[src/rtl/arp_tx_pkg.sv]
// Shared ARP/Ethernet constants, state encoding and CRC-32 helpers,
// common to the ARP transmitter and receiver.
package arp_tx_pkg;

  localparam logic [15:0] ETH_TYPE_ARP  = 16'h0806;
  localparam logic [15:0] HARD_TYPE     = 16'h0001;
  localparam logic [15:0] PROTOCOL_TYPE = 16'h0800;
  localparam logic [15:0] OP_REQ        = 16'h0001;
  localparam logic [15:0] OP_REP        = 16'h0002;
  localparam logic [7:0]  HARD_LEN      = 8'd6;
  localparam logic [7:0]  PROTO_LEN     = 8'd4;

  localparam logic [7:0]  PREAMBLE_BYTE = 8'h55;
  localparam logic [7:0]  SFD_BYTE      = 8'hd5;

  localparam logic [31:0] CRC_INIT      = 32'hffff_ffff;
  localparam logic [31:0] CRC_POLY      = 32'h04c1_1db7;

  // Last byte-counter value in each state. IFG stops one short because the
  // registered GMII outputs add the final gap cycle.
  localparam logic [4:0]  PREAMBLE_LAST = 5'd7;
  localparam logic [4:0]  ETH_HEAD_LAST = 5'd13;
  localparam logic [4:0]  ARP_DATA_LAST = 5'd27;
  localparam logic [4:0]  PAD_LAST      = 5'd17;
  localparam logic [4:0]  FCS_LAST      = 5'd3;
  localparam logic [4:0]  IFG_LAST      = 5'd10;

  typedef enum logic [6:0] {
    ST_IDLE     = 7'b000_0001,
    ST_PREAMBLE = 7'b000_0010,
    ST_ETH_HEAD = 7'b000_0100,
    ST_ARP_DATA = 7'b000_1000,
    ST_PAD      = 7'b001_0000,
    ST_FCS      = 7'b010_0000,
    ST_IFG      = 7'b100_0000
  } arp_state_e;

  function automatic logic [31:0] reflect32(input logic [31:0] v);
    logic [31:0] r;
    for (int i = 0; i < 32; i++) r[i] = v[31-i];
    return r;
  endfunction

  // Reflected (LSB-first) CRC-32 update for one data byte.
  function automatic logic [31:0] crc32_byte(input logic [31:0] crc, input logic [7:0] data);
    logic [31:0] c;
    c = crc;
    for (int i = 0; i < 8; i++) begin
      if (c[0] ^ data[i]) c = (c >> 1) ^ reflect32(CRC_POLY);
      else                c = c >> 1;
    end
    return c;
  endfunction

endpackage

[src/rtl/arp_tx_crc32_d8.sv]
// Byte-wide parallel CRC-32 register; clear has priority over enable.
module crc32_d8
  import arp_tx_pkg::*;
(
  input  logic        clk_i,
  input  logic        rst_ni,
  input  logic        en_i,
  input  logic        clr_i,
  input  logic [7:0]  data_i,
  output logic [31:0] crc_o
);

  logic [31:0] crc_q, crc_d;

  always_comb begin
    crc_d = crc_q;
    if (clr_i)     crc_d = CRC_INIT;
    else if (en_i) crc_d = crc32_byte(crc_q, data_i);
  end

  always_ff @(posedge clk_i or negedge rst_ni) begin
    if (!rst_ni) crc_q <= CRC_INIT;
    else         crc_q <= crc_d;
  end

  assign crc_o = crc_q;

endmodule

[src/rtl/arp_tx.sv]
// ARP request/reply frame generator driving a GMII transmit port, one byte
// per cycle, with appended FCS and inter-frame gap.
module arp_tx
  import arp_tx_pkg::*;
#(
  parameter logic [47:0] BOARD_MAC = 48'h12_34_56_78_9a_bc,
  parameter logic [31:0] BOARD_IP  = {8'd0, 8'd0, 8'd0, 8'd0},
  parameter logic [47:0] DES_MAC   = 48'h2c_f0_5d_32_f1_07,
  parameter logic [31:0] DES_IP    = {8'd0, 8'd0, 8'd0, 8'd0}
)(
  input  logic        gmii_tx_clk,
  input  logic        rstn,
  input  logic        arp_tx_en,
  input  logic        arp_tx_type,
  input  logic [47:0] des_mac,
  input  logic [31:0] des_ip,
  output logic        gmii_tx_en,
  output logic [7:0]  gmii_txd,
  output logic        tx_busy,
  output logic        tx_done
);

  arp_state_e  state_q, state_d;
  logic [4:0]  cnt_q, cnt_d;
  logic        type_q, type_d;
  logic [47:0] mac_q, mac_d;
  logic [31:0] ip_q, ip_d;
  logic        txen_q, txen_d;
  logic [7:0]  txd_q, txd_d;
  logic        done_q, done_d;

  logic        crc_en, crc_clr;
  logic [31:0] crc_val;
  logic [111:0] eth_hdr, eth_sh;
  logic [223:0] arp_pkt, arp_sh;
  logic [31:0]  fcs_sh;

  // Frame fields are laid out MSB-first and shifted left by the byte counter.
  assign eth_hdr = {(type_q ? mac_q : 48'hffff_ffff_ffff), BOARD_MAC, ETH_TYPE_ARP};
  assign arp_pkt = {HARD_TYPE, PROTOCOL_TYPE, HARD_LEN, PROTO_LEN,
                    (type_q ? OP_REP : OP_REQ), BOARD_MAC, BOARD_IP,
                    (type_q ? mac_q : 48'h0), ip_q};
  assign eth_sh  = eth_hdr << {cnt_q, 3'b000};
  assign arp_sh  = arp_pkt << {cnt_q, 3'b000};
  assign fcs_sh  = ~crc_val >> {cnt_q, 3'b000};

  always_comb begin
    state_d = state_q;
    cnt_d   = cnt_q + 5'd1;
    type_d  = type_q;
    mac_d   = mac_q;
    ip_d    = ip_q;
    txen_d  = 1'b1;
    txd_d   = 8'h00;
    done_d  = 1'b0;
    crc_en  = 1'b0;
    crc_clr = 1'b0;
    unique case (state_q)
      ST_IDLE: begin
        txen_d  = 1'b0;
        cnt_d   = 5'd0;
        crc_clr = 1'b1;
        if (arp_tx_en) begin
          state_d = ST_PREAMBLE;
          type_d  = arp_tx_type;
          mac_d   = (des_mac == 48'h0) ? DES_MAC : des_mac;
          ip_d    = (des_ip == 32'h0) ? DES_IP : des_ip;
        end
      end
      ST_PREAMBLE: begin
        txd_d = (cnt_q == PREAMBLE_LAST) ? SFD_BYTE : PREAMBLE_BYTE;
        if (cnt_q == PREAMBLE_LAST) begin
          state_d = ST_ETH_HEAD;
          cnt_d   = 5'd0;
        end
      end
      ST_ETH_HEAD: begin
        txd_d  = eth_sh[111:104];
        crc_en = 1'b1;
        if (cnt_q == ETH_HEAD_LAST) begin
          state_d = ST_ARP_DATA;
          cnt_d   = 5'd0;
        end
      end
      ST_ARP_DATA: begin
        txd_d  = arp_sh[223:216];
        crc_en = 1'b1;
        if (cnt_q == ARP_DATA_LAST) begin
          state_d = ST_PAD;
          cnt_d   = 5'd0;
        end
      end
      ST_PAD: begin
        crc_en = 1'b1;
        if (cnt_q == PAD_LAST) begin
          state_d = ST_FCS;
          cnt_d   = 5'd0;
        end
      end
      ST_FCS: begin
        txd_d = fcs_sh[7:0];
        if (cnt_q == FCS_LAST) begin
          done_d  = 1'b1;
          state_d = ST_IFG;
          cnt_d   = 5'd0;
        end
      end
      ST_IFG: begin
        txen_d = 1'b0;
        if (cnt_q == IFG_LAST) begin
          state_d = ST_IDLE;
          cnt_d   = 5'd0;
        end
      end
      default: begin
        state_d = ST_IDLE;
        txen_d  = 1'b0;
        cnt_d   = 5'd0;
      end
    endcase
  end

  always_ff @(posedge gmii_tx_clk or negedge rstn) begin
    if (!rstn) begin
      state_q <= ST_IDLE;
      cnt_q   <= 5'd0;
      type_q  <= 1'b0;
      mac_q   <= DES_MAC;
      ip_q    <= DES_IP;
      txen_q  <= 1'b0;
      txd_q   <= 8'h00;
      done_q  <= 1'b0;
    end else begin
      state_q <= state_d;
      cnt_q   <= cnt_d;
      type_q  <= type_d;
      mac_q   <= mac_d;
      ip_q    <= ip_d;
      txen_q  <= txen_d;
      txd_q   <= txd_d;
      done_q  <= done_d;
    end
  end

  crc32_d8 u_crc (
    .clk_i  (gmii_tx_clk),
    .rst_ni (rstn),
    .en_i   (crc_en),
    .clr_i  (crc_clr),
    .data_i (txd_d),
    .crc_o  (crc_val)
  );

  assign gmii_tx_en = txen_q;
  assign gmii_txd   = txd_q;
  assign tx_done    = done_q;
  assign tx_busy    = (state_q != ST_IDLE);

endmodule

[config.mk]
export PLATFORM = asap7
export DESIGN_NAME = arp_tx
export DESIGN_NICKNAME = d
export VERILOG_FILES = /design/src/rtl/arp_tx_pkg.sv /design/src/rtl/arp_tx_crc32_d8.sv /design/src/rtl/arp_tx.sv
export SDC_FILE = /design/constraint.sdc
export NUM_CORES = 1
export LEC_CHECK = 0
export BUFFER_PORTS_ARGS = -buffer_cell BUFx3_ASAP7_75t_R
export CAP_MARGIN = 20
export CORE_MARGIN = 1
export CORE_UTILIZATION = 55
export CORNER = TC
export DETAILED_ROUTE_END_ITERATION = 8
export PLACE_DENSITY = 0.84
export SLEW_MARGIN = 20
export SYNTH_ARGS = -nofsm -noshare
export SYNTH_HDL_FRONTEND = slang
export SYNTH_HIERARCHICAL = 1
export SYNTH_MINIMUM_KEEP_SIZE = 0
export SYNTH_SLANG_ARGS = --single-unit
[constraint.sdc]
# times in ps, capacitances in fF
create_clock -name gmii_tx_clk -period 450 [get_ports gmii_tx_clk]
set_clock_uncertainty 20 [all_clocks]
set_input_delay 22.5 -clock gmii_tx_clk [delete_from_list [all_inputs] [get_ports gmii_tx_clk]]
set_output_delay 22.5 -clock gmii_tx_clk [all_outputs]
set_load 5 [all_outputs]
After elaboration in Yosys (flattened, before gate mapping)

Index checks and enable logic that the tools add are counted.

Bits in registers: 135
Bits of input ports: 84
Output and inout bits: 11
Word-level logic and storage cells: 109

$add $sub $neg: 1
Equality and inequality tests: 21
Shift-type cells: 3
Multiplexer cells: 51
Bitwise logic cells: 17
Reductions and logical operators: 7

Operator list:

| kind                                          | number |
|---|---|
| 2-to-1 mux 32 bit                             | 25 |
| << shifter 209 x 8 -> 224 bit                 | 1 |
| 2-to-1 mux 48 bit                             | 3 |
| NOT 13 -> 14 bit                              | 8 |
| << shifter 112 x 8 -> 112 bit                 | 1 |
| 2-to-1 mux 7 bit                              | 7 |
| case mux 7 bit (7 select lines)               | 1 |
| zero test 48 bit                              | 1 |
| zero test 32 bit                              | 1 |
| NOT 32 bit                                    | 1 |
| case mux 8 bit (4 select lines)               | 1 |
| right shift 32 x 8 -> 8 bit                   | 1 |
| 2-to-1 mux 5 bit                              | 6 |
| case mux 5 bit (6 select lines)               | 1 |
| inequality test 2 bit, second input constant  | 7 |
| == test 5 x 4 -> 1 bit, second input constant | 2 |
| == test 5 bit, second input constant          | 2 |
| 2-to-1 mux 8 bit                              | 1 |
| XOR 1 bit                                     | 8 |
| == test 7 x 1 -> 1 bit, second input constant | 1 |
| == test 7 x 2 -> 1 bit, second input constant | 1 |
| == test 7 x 3 -> 1 bit, second input constant | 1 |
| == test 7 x 4 -> 1 bit, second input constant | 1 |
| == test 7 x 5 -> 1 bit, second input constant | 1 |
| other kinds (13)                              | 17 |

Depth between registers and ports, before layout

Gate-level depths: netlist of run 1.

Depth after elaboration: 35
Gate-level depth with buffers: 15
Depth with buffers taken out: 12

Modules after synthesis

Netlist of run 1, hierarchy kept.

By module, submodules not included:

| module   | times used | cells each | area each (µm²) | sequential area each (µm²) |
|---|---|---|---|---|
| arp_tx   | 1          | 733        | 95.893          | 39.045 |
| crc32_d8 | 1          | 209        | 32.440          | 12.131 |

Least setup slack after synthesis of run 1

OpenSTA, ideal clock, no wires.

Kind: flip-flop to flip-flop
From: register cnt_q[0]
To: register u_crc.crc_q[7] (netlist: u_crc/crc_o[7])
Library setup time: 27.5 ps
Arrival time: 457.3 ps
Data required time: 402.5 ps
Setup slack: -54.8 ps
Stages on the path, launching flop included: 15
Path buffers: 2
Clock period less this slack: 504.8 ps
Path through: DFFASRHQNx1 -> BUFx6f -> INVx2 -> BUFx2 -> OA211x2 -> OA211x2 -> AO21x1 -> OA21x2 -> OR4x1 -> XNOR2x1 -> XNOR2x2 -> XNOR2x1 -> XNOR2x1 -> AO21x1 -> NAND2x1

Word-level cells in the longest chain between the ends: 28
Elaborated cells between the ends (all ways): 32
Classes of those cells: 3 x shift; 25 x mux; 4 x bitwise

RTL lines:

| what                                                  | RTL line              | RTL |
|---|---|---|
| start, declared                                       | arp_tx.sv:24          | `logic [4:0] cnt_q, cnt_d;` |
| start signal, assigned                                | arp_tx.sv:135         | `cnt_q <= cnt_d;` |
| << shifter 209 x 8 -> 224 bit (tied with other cells) | arp_tx.sv:44          | `assign arp_sh = arp_pkt << {cnt_q, 3'b000};` |
| case mux 8 bit (4 select lines) *                     | arp_tx.sv:58          | `unique case (state_q)` |
| via txd_d[0]                                          | arp_tx.sv:29          | `logic [7:0] txd_q, txd_d;` |
| XOR 1 bit *                                           | arp_tx_pkg.sv:49      | `if (c[0] ^ data[i]) c = (c >> 1) ^ reflect32(CRC_POLY);` |
| 2-to-1 mux 32 bit *                                   | arp_tx_pkg.sv:49      |  |
| 2-to-1 mux 32 bit *                                   | arp_tx_crc32_d8.sv:18 | `else if (en_i) crc_d = crc32_byte(crc_q, data_i);` |
| 2-to-1 mux 32 bit *                                   | arp_tx_crc32_d8.sv:17 | `if (clr_i) crc_d = CRC_INIT;` |
| 2-to-1 mux 32 bit *                                   | arp_tx_pkg.sv:49      |  |
| [... 13 more ...]                                     | n/a                   |  |
| 2-to-1 mux 32 bit *                                   | arp_tx_crc32_d8.sv:17 |  |
| XOR 1 bit *                                           | arp_tx_pkg.sv:49      |  |
| 2-to-1 mux 32 bit *                                   | arp_tx_pkg.sv:49      |  |
| 2-to-1 mux 32 bit *                                   | arp_tx_crc32_d8.sv:18 |  |
| 2-to-1 mux 32 bit *                                   | arp_tx_crc32_d8.sv:17 |  |
| 2-to-1 mux 32 bit *                                   | arp_tx_pkg.sv:49      |  |
| 2-to-1 mux 32 bit *                                   | arp_tx_crc32_d8.sv:18 |  |
| 2-to-1 mux 32 bit *                                   | arp_tx_crc32_d8.sv:17 |  |
| end signal, assigned                                  | arp_tx_crc32_d8.sv:23 | `else crc_q <= crc_d;` |
| end, declared                                         | arp_tx_crc32_d8.sv:13 | `logic [31:0] crc_q, crc_d;` |

The timed path passes the listed nets; every way through them passes the cells marked *. The select of a mux whose other input is x is not followed.
A chain may end at the register's enable or synchronous reset.

Worst setup path in the final report of run 1

From: register cnt_q[0]
To: register u_crc.crc_q[26] (netlist: u_crc/crc_o[26])

Elaborated cells between the ends (all ways): 41
Classes of those cells: 1 x eq/ne; 3 x shift; 26 x mux; 11 x bitwise

RTL lines:

| what                                                  | RTL line |
|---|---|
| << shifter 209 x 8 -> 224 bit (tied with other cells) | arp_tx.sv:44 |
| case mux 8 bit (4 select lines) *                     | arp_tx.sv:58 |
| via txd_d[6]                                          | arp_tx.sv:29 |
| XOR 1 bit *                                           | arp_tx_pkg.sv:49 |
| 2-to-1 mux 32 bit *                                   | arp_tx_pkg.sv:49 |
| 2-to-1 mux 32 bit *                                   | arp_tx_crc32_d8.sv:18 |
| 2-to-1 mux 32 bit *                                   | arp_tx_crc32_d8.sv:17 |
| NOT 13 -> 14 bit (no source line)                     | n/a |
| 2-to-1 mux 32 bit *                                   | arp_tx_pkg.sv:49 |
| 2-to-1 mux 32 bit *                                   | arp_tx_crc32_d8.sv:18 |
| 2-to-1 mux 32 bit *                                   | arp_tx_crc32_d8.sv:17 |

Marks and branches as above.

==> qor.csv, run 1 <==
stage,metric,value,unit
die,DIE AREA,298.4,um^2
worst_setup_path,CP Cell Sequence,BUFx6f -> BUFx12f -> BUFx3 -> NAND2x1 -> OA21x2 -> OA21x2 -> OR3x1 -> AO221x1 -> AO21x1 -> XNOR2x2 -> XNOR2x2 -> BUFx3 -> XNOR2x2 -> XNOR2x2 -> AOI22x1,
yosys,xor and xnor area share after synthesis,9.498,%
timing,fin crit share,120.8,%
route,Iteration-0 DRC Markers,495,
placed_design,routability cong.,0.6383,
final_layout,# fillers,684,
cts,H-Tree Level Count,4,
global_routing,grt total ovfl,0,
worst_setup_path,WS Path Type,reg2reg,
placed_design,post-place instance area,155.1,um^2
timing,RSZ-0062 raised after global routing,true,
yosys,top-area cell type share of the netlist area,39.88,%
yosys,simple-gate share of the synthesized area,19.51,%
final_layout,Util after Layout,82.26,%
timing,Final Setup Violations,32,
yosys,Synth cell types,34,
worst_setup_path,CP max stage delay,70,ps
route,M4 WL post-DR,920,um
yosys,sequential-to-total area share from yosys stat,39.88,%
yosys,synth cell count leaders,"DFFASRHQNx1 (135), INVx1 (109), AO21x1 (108)",
global_routing,largest net degree at the start of global routing,47,
yosys,Post-synth top flop,DFFASRHQNx1,
pwr,Total Power,2.234,mW
yosys,Synth warnings,33,
timing,Slew Limit Headroom,42.24,%
die,Vert. Die Dim,17.28,um
timing,setup ws final,-93.46,ps
worst_setup_path,CP top delay family,XOR/XNOR gates,
timing,Slew Limit Fails,0,
timing,Final Hold Vio Count,0,
route,total number of vias,13908,
die,Die Width,17.28,um
yosys,post-synthesis compound-gate area fraction,23.27,%
yosys,"Async S/R FF share, synth",100.0,%
worst_setup_path,Worst EP required,494,ps
final_layout,Nets,1714,
route,DR vias/cell,7.925,
final_layout,fraction of layout cells with a size suffix above 1,53.38,%
outcome,failing checks,setup timing,
worst_setup_path,WP buf/inv,4,
worst_setup_path,Critical Path Slowest Stage Cell,DFFASRHQNx1,
yosys,"FF+latch count, synth",135,
worst_setup_path,crit-path max FO,7,
die,boundary pin count,95,
cts,clock root cell,BUFx4,
die,Std-Cell Rows,56,
yosys,largest family of logic cells by synthesized area,compound AO/OA/AOI/OAI gates,
job,maxcap violations,0,
pwr,Max rail drop VDD,4.089,mV
cts,Clock Latency Late Sink,91,ps
yosys,adder-cell share of the synthesized area,0,%
final_layout,Syn-to-layout area delta,47.58,%
route,Routed Antenna Nets,0,
timing,Slew @ Worst Pin,184.8,ps
yosys,post-synth top area cell,DFFASRHQNx1,
timing,Tmin final,543.5,ps
yosys,ranking of synthesized cells by area,"DFFASRHQNx1 (40%), AO21x1 (7.4%), XNOR2x2 (7.2%), NAND2x1 (5.5%), OA21x2 (5.0%)",
placed_design,DP HPWL,2335,um
cts,CTS max path bufs,2,
route,M3 WL post-DR,2553,um
yosys,Mapped Cells,942,
cts,clk sink count,135,
die,Core ar.,230.2,um^2
final_layout,final instance area,189.4,um^2
cts,CTS buffer count,17,
placed_design,I/O Buffers,94,
cts,TritonCTS clock tree,built,
outcome,status,finished with violations,
worst_setup_path,CP dominant cell by count,XNOR2x2,
global_routing,number of global-route vias before repair,12039,
yosys,synthesized cell area,128.3,um^2
cts,"Clk pin slew, worst setup/hold paths",19,ps
worst_setup_path,critical path launch point type,flip-flop,
worst_setup_path,Critical Path End Type,flip-flop,
pwr,Power Density,11800,mW/mm^2
global_routing,Total GRT Usage,17.93,%
pwr,static leakage,176.6,nW
route,WL/cell,2.922,um
hold_path,min-delay worst type,in2async,
timing,FMAX,1840,MHz
global_routing,first-pass GRT wire length,6652,um
yosys,Mapped Avg Cell Area,0.1362,um^2
route,Total Wirelength,5128,um
route,# DRC,0,
route,drt pass-1 iters,4,
die,Starting Density,55.74,%
yosys,top-count cell post-synth,DFFASRHQNx1,
final_layout,diode count,0,
route,M2 wire length,1161,um
worst_setup_path,Critical Path AT,588,ps
==> where the power goes <==
part	switching, mW	leakage [nW]	internal, mW
combinational	0.606	145	0.670
clock	0.194	7.26	0.185
sequential	0.0936	24.2	0.486
total	0.894	177	1.34
==> layer usage <==
| metal | global-route usage [%] | part of all wire [%] |
|---|---|---|
| M3 | 39.71 | 50 |
| M7 | 0.9284 | 0.74 |
| M6 | 0.04174 | 0.51 |
| M4 | 5.131 | 18 |
| M5 | 6.886 | 8.3 |
| M2 | 35.03 | 23 |
==> layout by cell type, fill, tap and decap left out, types with 3 or more instances in the layout <==
cell type / count
NAND2x2: 3
OR5x1: 5
AND3x1: 45
OA21x2: 63
OR2x2: 13
NAND2x1: 79
AND5x1: 5
OR3x1: 18
CKINVDCx6p67: 5
OR4x1: 22
BUFx3: 230
XOR2x2: 6
BUFx2: 337
AO221x1: 7
XNOR2x1: 11
AO21x1: 106
AO22x1: 5
BUFx4f: 3
DFFASRHQNx1: 135
NOR2x1: 41
AO32x1: 8
INVx5: 3
AND2x4: 6
XNOR2x2: 58
AOI22x1: 19
AND4x1: 5
TIEHIx1: 135
BUFx10: 18
AND2x2: 32
OA22x2: 13
INVx1: 108
OA211x2: 45
BUFx6f: 23
CKINVDCx5p33: 4
OAI21x1: 10
==> area by class of cell <==
type | instances | area [um^2] | area share (%)
sequential | 135 | 51.18 | 27.02
tie | 135 | 5.905 | 3.118
clock buffer | 18 | 3.543 | 1.871
tap | 112 | 3.266 | 1.724
clock inverter | 14 | 3.485 | 1.840
timing repair buffer | 598 | 49.43 | 26.10
inverter | 111 | 4.943 | 2.610
multi-input combinational | 632 | 67.65 | 35.72
==> worst paths after layout <==
| kind | startpoint | to | slack (ps) | cells after the start |
|---|---|---|---|---|
| setup / recovery | cnt_q[0] | u_crc/crc_o[26] | -93 | 15 |
| hold / removal | rstn | u_crc/crc_o[30] | 1 | 4 |
| setup reg to reg | cnt_q[0] | u_crc/crc_o[26] | -93 | 15 |
| hold reg to reg | u_crc/crc_o[16] | u_crc/crc_o[16] | 37 | 1 |
| max in group asynchronous | rstn | mac_q[1] | 252 | 5 |
| min in group gmii_tx_clk | des_ip[10] | ip_q[10] | 2 | 6 |
==> stage by stage <==
stage | hold WS, ps | worst slack, ps | std cells | setup TNS, ps
2_1_floorplan | -24.17 | -44.29 | 1075 | -656.9
3_3_place_gp | 25.70 | -63.54 | 1369 | -1358
3_5_place_dp | 26.00 | -67.79 | 1369 | -1424
4_1_cts | -18.18 | -67.18 | 1695 | -1530
5_1_grt | 0.04484 | -96.22 | 1755 | -2216
6_report | 0.9858 | -93.46 | 1755 | -2182
==> sequential cells by signal, indices dropped and copies added, names as in the netlist <==
name,cells
mac_q,48
ip_q,32
u_crc/crc_o,32
gmii_txd,8
state_q,7
cnt_q,5
gmii_tx_en,1
tx_done,1
type_q,1
==> worst min-delay path, cell delays in order <==
cell and delay [ps]:
BUFx2 13, BUFx2 16, BUFx2 16, BUFx4 44
==> cell families (layout without fill, tap and decap cells) <==
kind of cell    Yosys count  count (layout)
compound gates          280             280
xor+xnor                 75              75
buf+inv                 173             741
flops                   135             135
other cells               2             135
simple gates            277             277
==> timing repair <==
item | CTS | global route
gates cloned | 3 | 0
setup endpoints to repair | 29 | 32
gates resized for setup | 21 | 5
hold buffers | 283 | 54
pin swaps | 5 | 14
hold endpoints to repair | 146 | 51
setup buffers | 8 | 7
No activity file was read; power rests on OpenSTA's default activity.
==> run 2: changes to the inputs <==
Settings changed: CORE_ASPECT_RATIO from default to 0.5.
==> qor.csv, run 2 (synthesis gave the netlist of run 1 again) <==
stage,metric,value,unit
final_layout,# fillers,607,
route,Routed Antenna Nets,0,
route,WL/cell,2.979,um
global_routing,first-pass GRT wire length,6654,um
die,Starting Density,56.56,%
die,Std-Cell Rows,39,
final_layout,final instance area,185.7,um^2
route,Total Wirelength,5020,um
timing,Final Hold Vio Count,2,
route,DR vias/cell,8.218,
pwr,Power Density,12280,mW/mm^2
global_routing,Total GRT Usage,17.86,%
cts,H-Tree Level Count,4,
timing,WHS,-0.4808,ps
global_routing,grt total ovfl,0,
final_layout,register area,51.18,um^2
route,Iteration-0 DRC Markers,568,
timing,Slew Limit Fails,0,
placed_design,routability cong.,0.6497,
worst_setup_path,Critical Path Slowest Stage Cell,DFFASRHQNx1,
global_routing,largest net degree at the start of global routing,39,
outcome,failing checks,"hold timing, setup timing",
timing,setup ws final,-89.86,ps
final_layout,most frequent cells in the layout,"BUFx2 (302), BUFx3 (229), DFFASRHQNx1 (135), TIEHIx1 (135), INVx1 (108)",
final_layout,fraction of layout cells with a size suffix above 1,52.27,%
placed_design,I/O Buffers,94,
die,Core ar.,226.9,um^2
final_layout,most flop-heavy register,mac_q,
worst_setup_path,Reg2Reg Launch Point,cnt_q[0],
placed_design,dpl cells,1335,
timing,RSZ-0062 raised after global routing,true,
worst_setup_path,Worst EP required,484,ps
timing,Slew Limit Headroom,49.44,%
global_routing,number of global-route vias before repair,11761,
timing,Slew @ Worst Pin,161.8,ps
hold_path,min-delay worst type,in2reg,
pwr,static leakage,177.0,nW
timing,Final Setup Violations,32,
die,Vert. Die Dim,12.80,um
route,drt pass-1 iters,4,
placed_design,DP HPWL,2470,um
hold_path,WHS Endpoint,mac_q[37],
outcome,status,finished with violations,
worst_setup_path,Critical Path End Type,flip-flop,
job,maxcap violations,0,
final_layout,Nets,1678,
worst_setup_path,crit-path max FO,11,
worst_setup_path,Reg2Reg Setup Slack,-90,ps
final_layout,multi-input logic area,67.58,um^2
die,Die Width,23.60,um
worst_setup_path,WS Path Type,reg2reg,
die,boundary pin count,95,
worst_setup_path,Critical Path AT,574,ps
worst_setup_path,CP Cell Sequence,BUFx3 -> NOR2x1 -> BUFx3 -> OA211x2 -> OA211x2 -> OR4x1 -> AO21x2 -> XNOR2x2 -> XNOR2x2 -> XNOR2x2 -> XNOR2x2 -> AOI22x1,
hold_path,hold path depth,5,
worst_setup_path,R2R depth,12,
cts,Clock Latency Late Sink,85,ps
final_layout,Final Non-Filler Cells,1685,
final_layout,max FFs per register,48,
hold_path,hold wc startpoint,des_mac[37],
timing,FMAX,1852,MHz
cts,clock root cell,BUFx8,
final_layout,"commonest non-fill, non-tap cell in the layout",BUFx2,
cts,clk sink count,135,
timing,Tmin final,539.9,ps
route,# DRC,0,
timing,fin crit share,120.0,%
worst_setup_path,CP dominant cell by count,XNOR2x2,
cts,CTS max path bufs,2,
final_layout,Syn-to-layout area delta,44.73,%
cts,CTS buffer count,17,
final_layout,diode count,0,
die,DIE AREA,302.1,um^2
worst_setup_path,R2R Path End,u_crc/crc_o[24],
placed_design,Placement Setup Slack,-63.65,ps
placed_design,post-place instance area,154.4,um^2
cts,TritonCTS clock tree,built,
route,total number of vias,13847,
worst_setup_path,CP max stage delay,73,ps
worst_setup_path,critical path launch point type,flip-flop,
pwr,Max rail drop VDD,6.524,mV
cts,"Clk pin slew, worst setup/hold paths",14,ps
## run 2: layer usage
metal | GRT usage, % | up-vias | routed length [um]
M1 | - | 4353 | -
M2 | 37.20 | 6780 | 1195
M3 | 37.19 | 2225 | 2377
M4 | 7.675 | 461 | 1058
M5 | 5.489 | 28 | 370
M6 | 0 | 0 | 17
M7 | 0 | - | 0
## run 2: per-stage QoR
stage                     utilization (%)  total power, mW  TNS (ps)
after floorplan                         -            1.295    -656.9
after global placement              68.04            1.514     -1314
after detailed placement            68.04            1.530     -1432
after CTS                           80.81            2.140     -1387
after global routing                81.86            2.302     -2095
final                               81.86            2.281     -2113
## run 2: worst max-delay path by stage
stage	startpoint	end	slack (ps)	cells after the start
after floorplan	type_q	u_crc/crc_o[22]	-44	12
after global placement	cnt_q[0]	u_crc/crc_o[8]	-60	15
after detailed placement	cnt_q[0]	u_crc/crc_o[5]	-64	15
after CTS	cnt_q[0]	u_crc/crc_o[8]	-62	15
after global routing	cnt_q[0]	u_crc/crc_o[24]	-88	12
final	cnt_q[0]	u_crc/crc_o[24]	-90	12
## run 2: timing repair
item | CTS | global route
setup endpoints to repair | 29 | 32
gates cloned | 4 | 0
hold buffers | 277 | 24
setup buffers | 11 | 4
pin swaps | 26 | 13
gates resized for setup | 15 | 8
hold endpoints to repair | 137 | 24
## run 2: where the power goes
group          total (mW)  internal (mW)  switching (mW)  leakage [nW]
clock               0.477          0.284           0.193          10.4
combinational        1.22          0.631           0.588           142
sequential          0.585          0.488          0.0974          24.2
total                2.28           1.40           0.878           177
## run 2: critical path: cells and delay by family (launching register included)
kind	cells	cell delay [ps]
XOR/XNOR	4	160
AND/OR/NAND/NOR	2	65
buffers and inverters	2	69
AO/OA/AOI/OAI	4	119
flip-flops	1	73
## run 2: cell type report
cell class / instances / area share (%)
sequential: 135 / 27.55
tap: 78 / 1.225
clock inverter: 12 / 0.7222
clock buffer: 20 / 3.101
inverter: 111 / 2.669
tie: 135 / 3.179
multi-input combinational: 632 / 36.38
timing repair buffer: 562 / 25.17
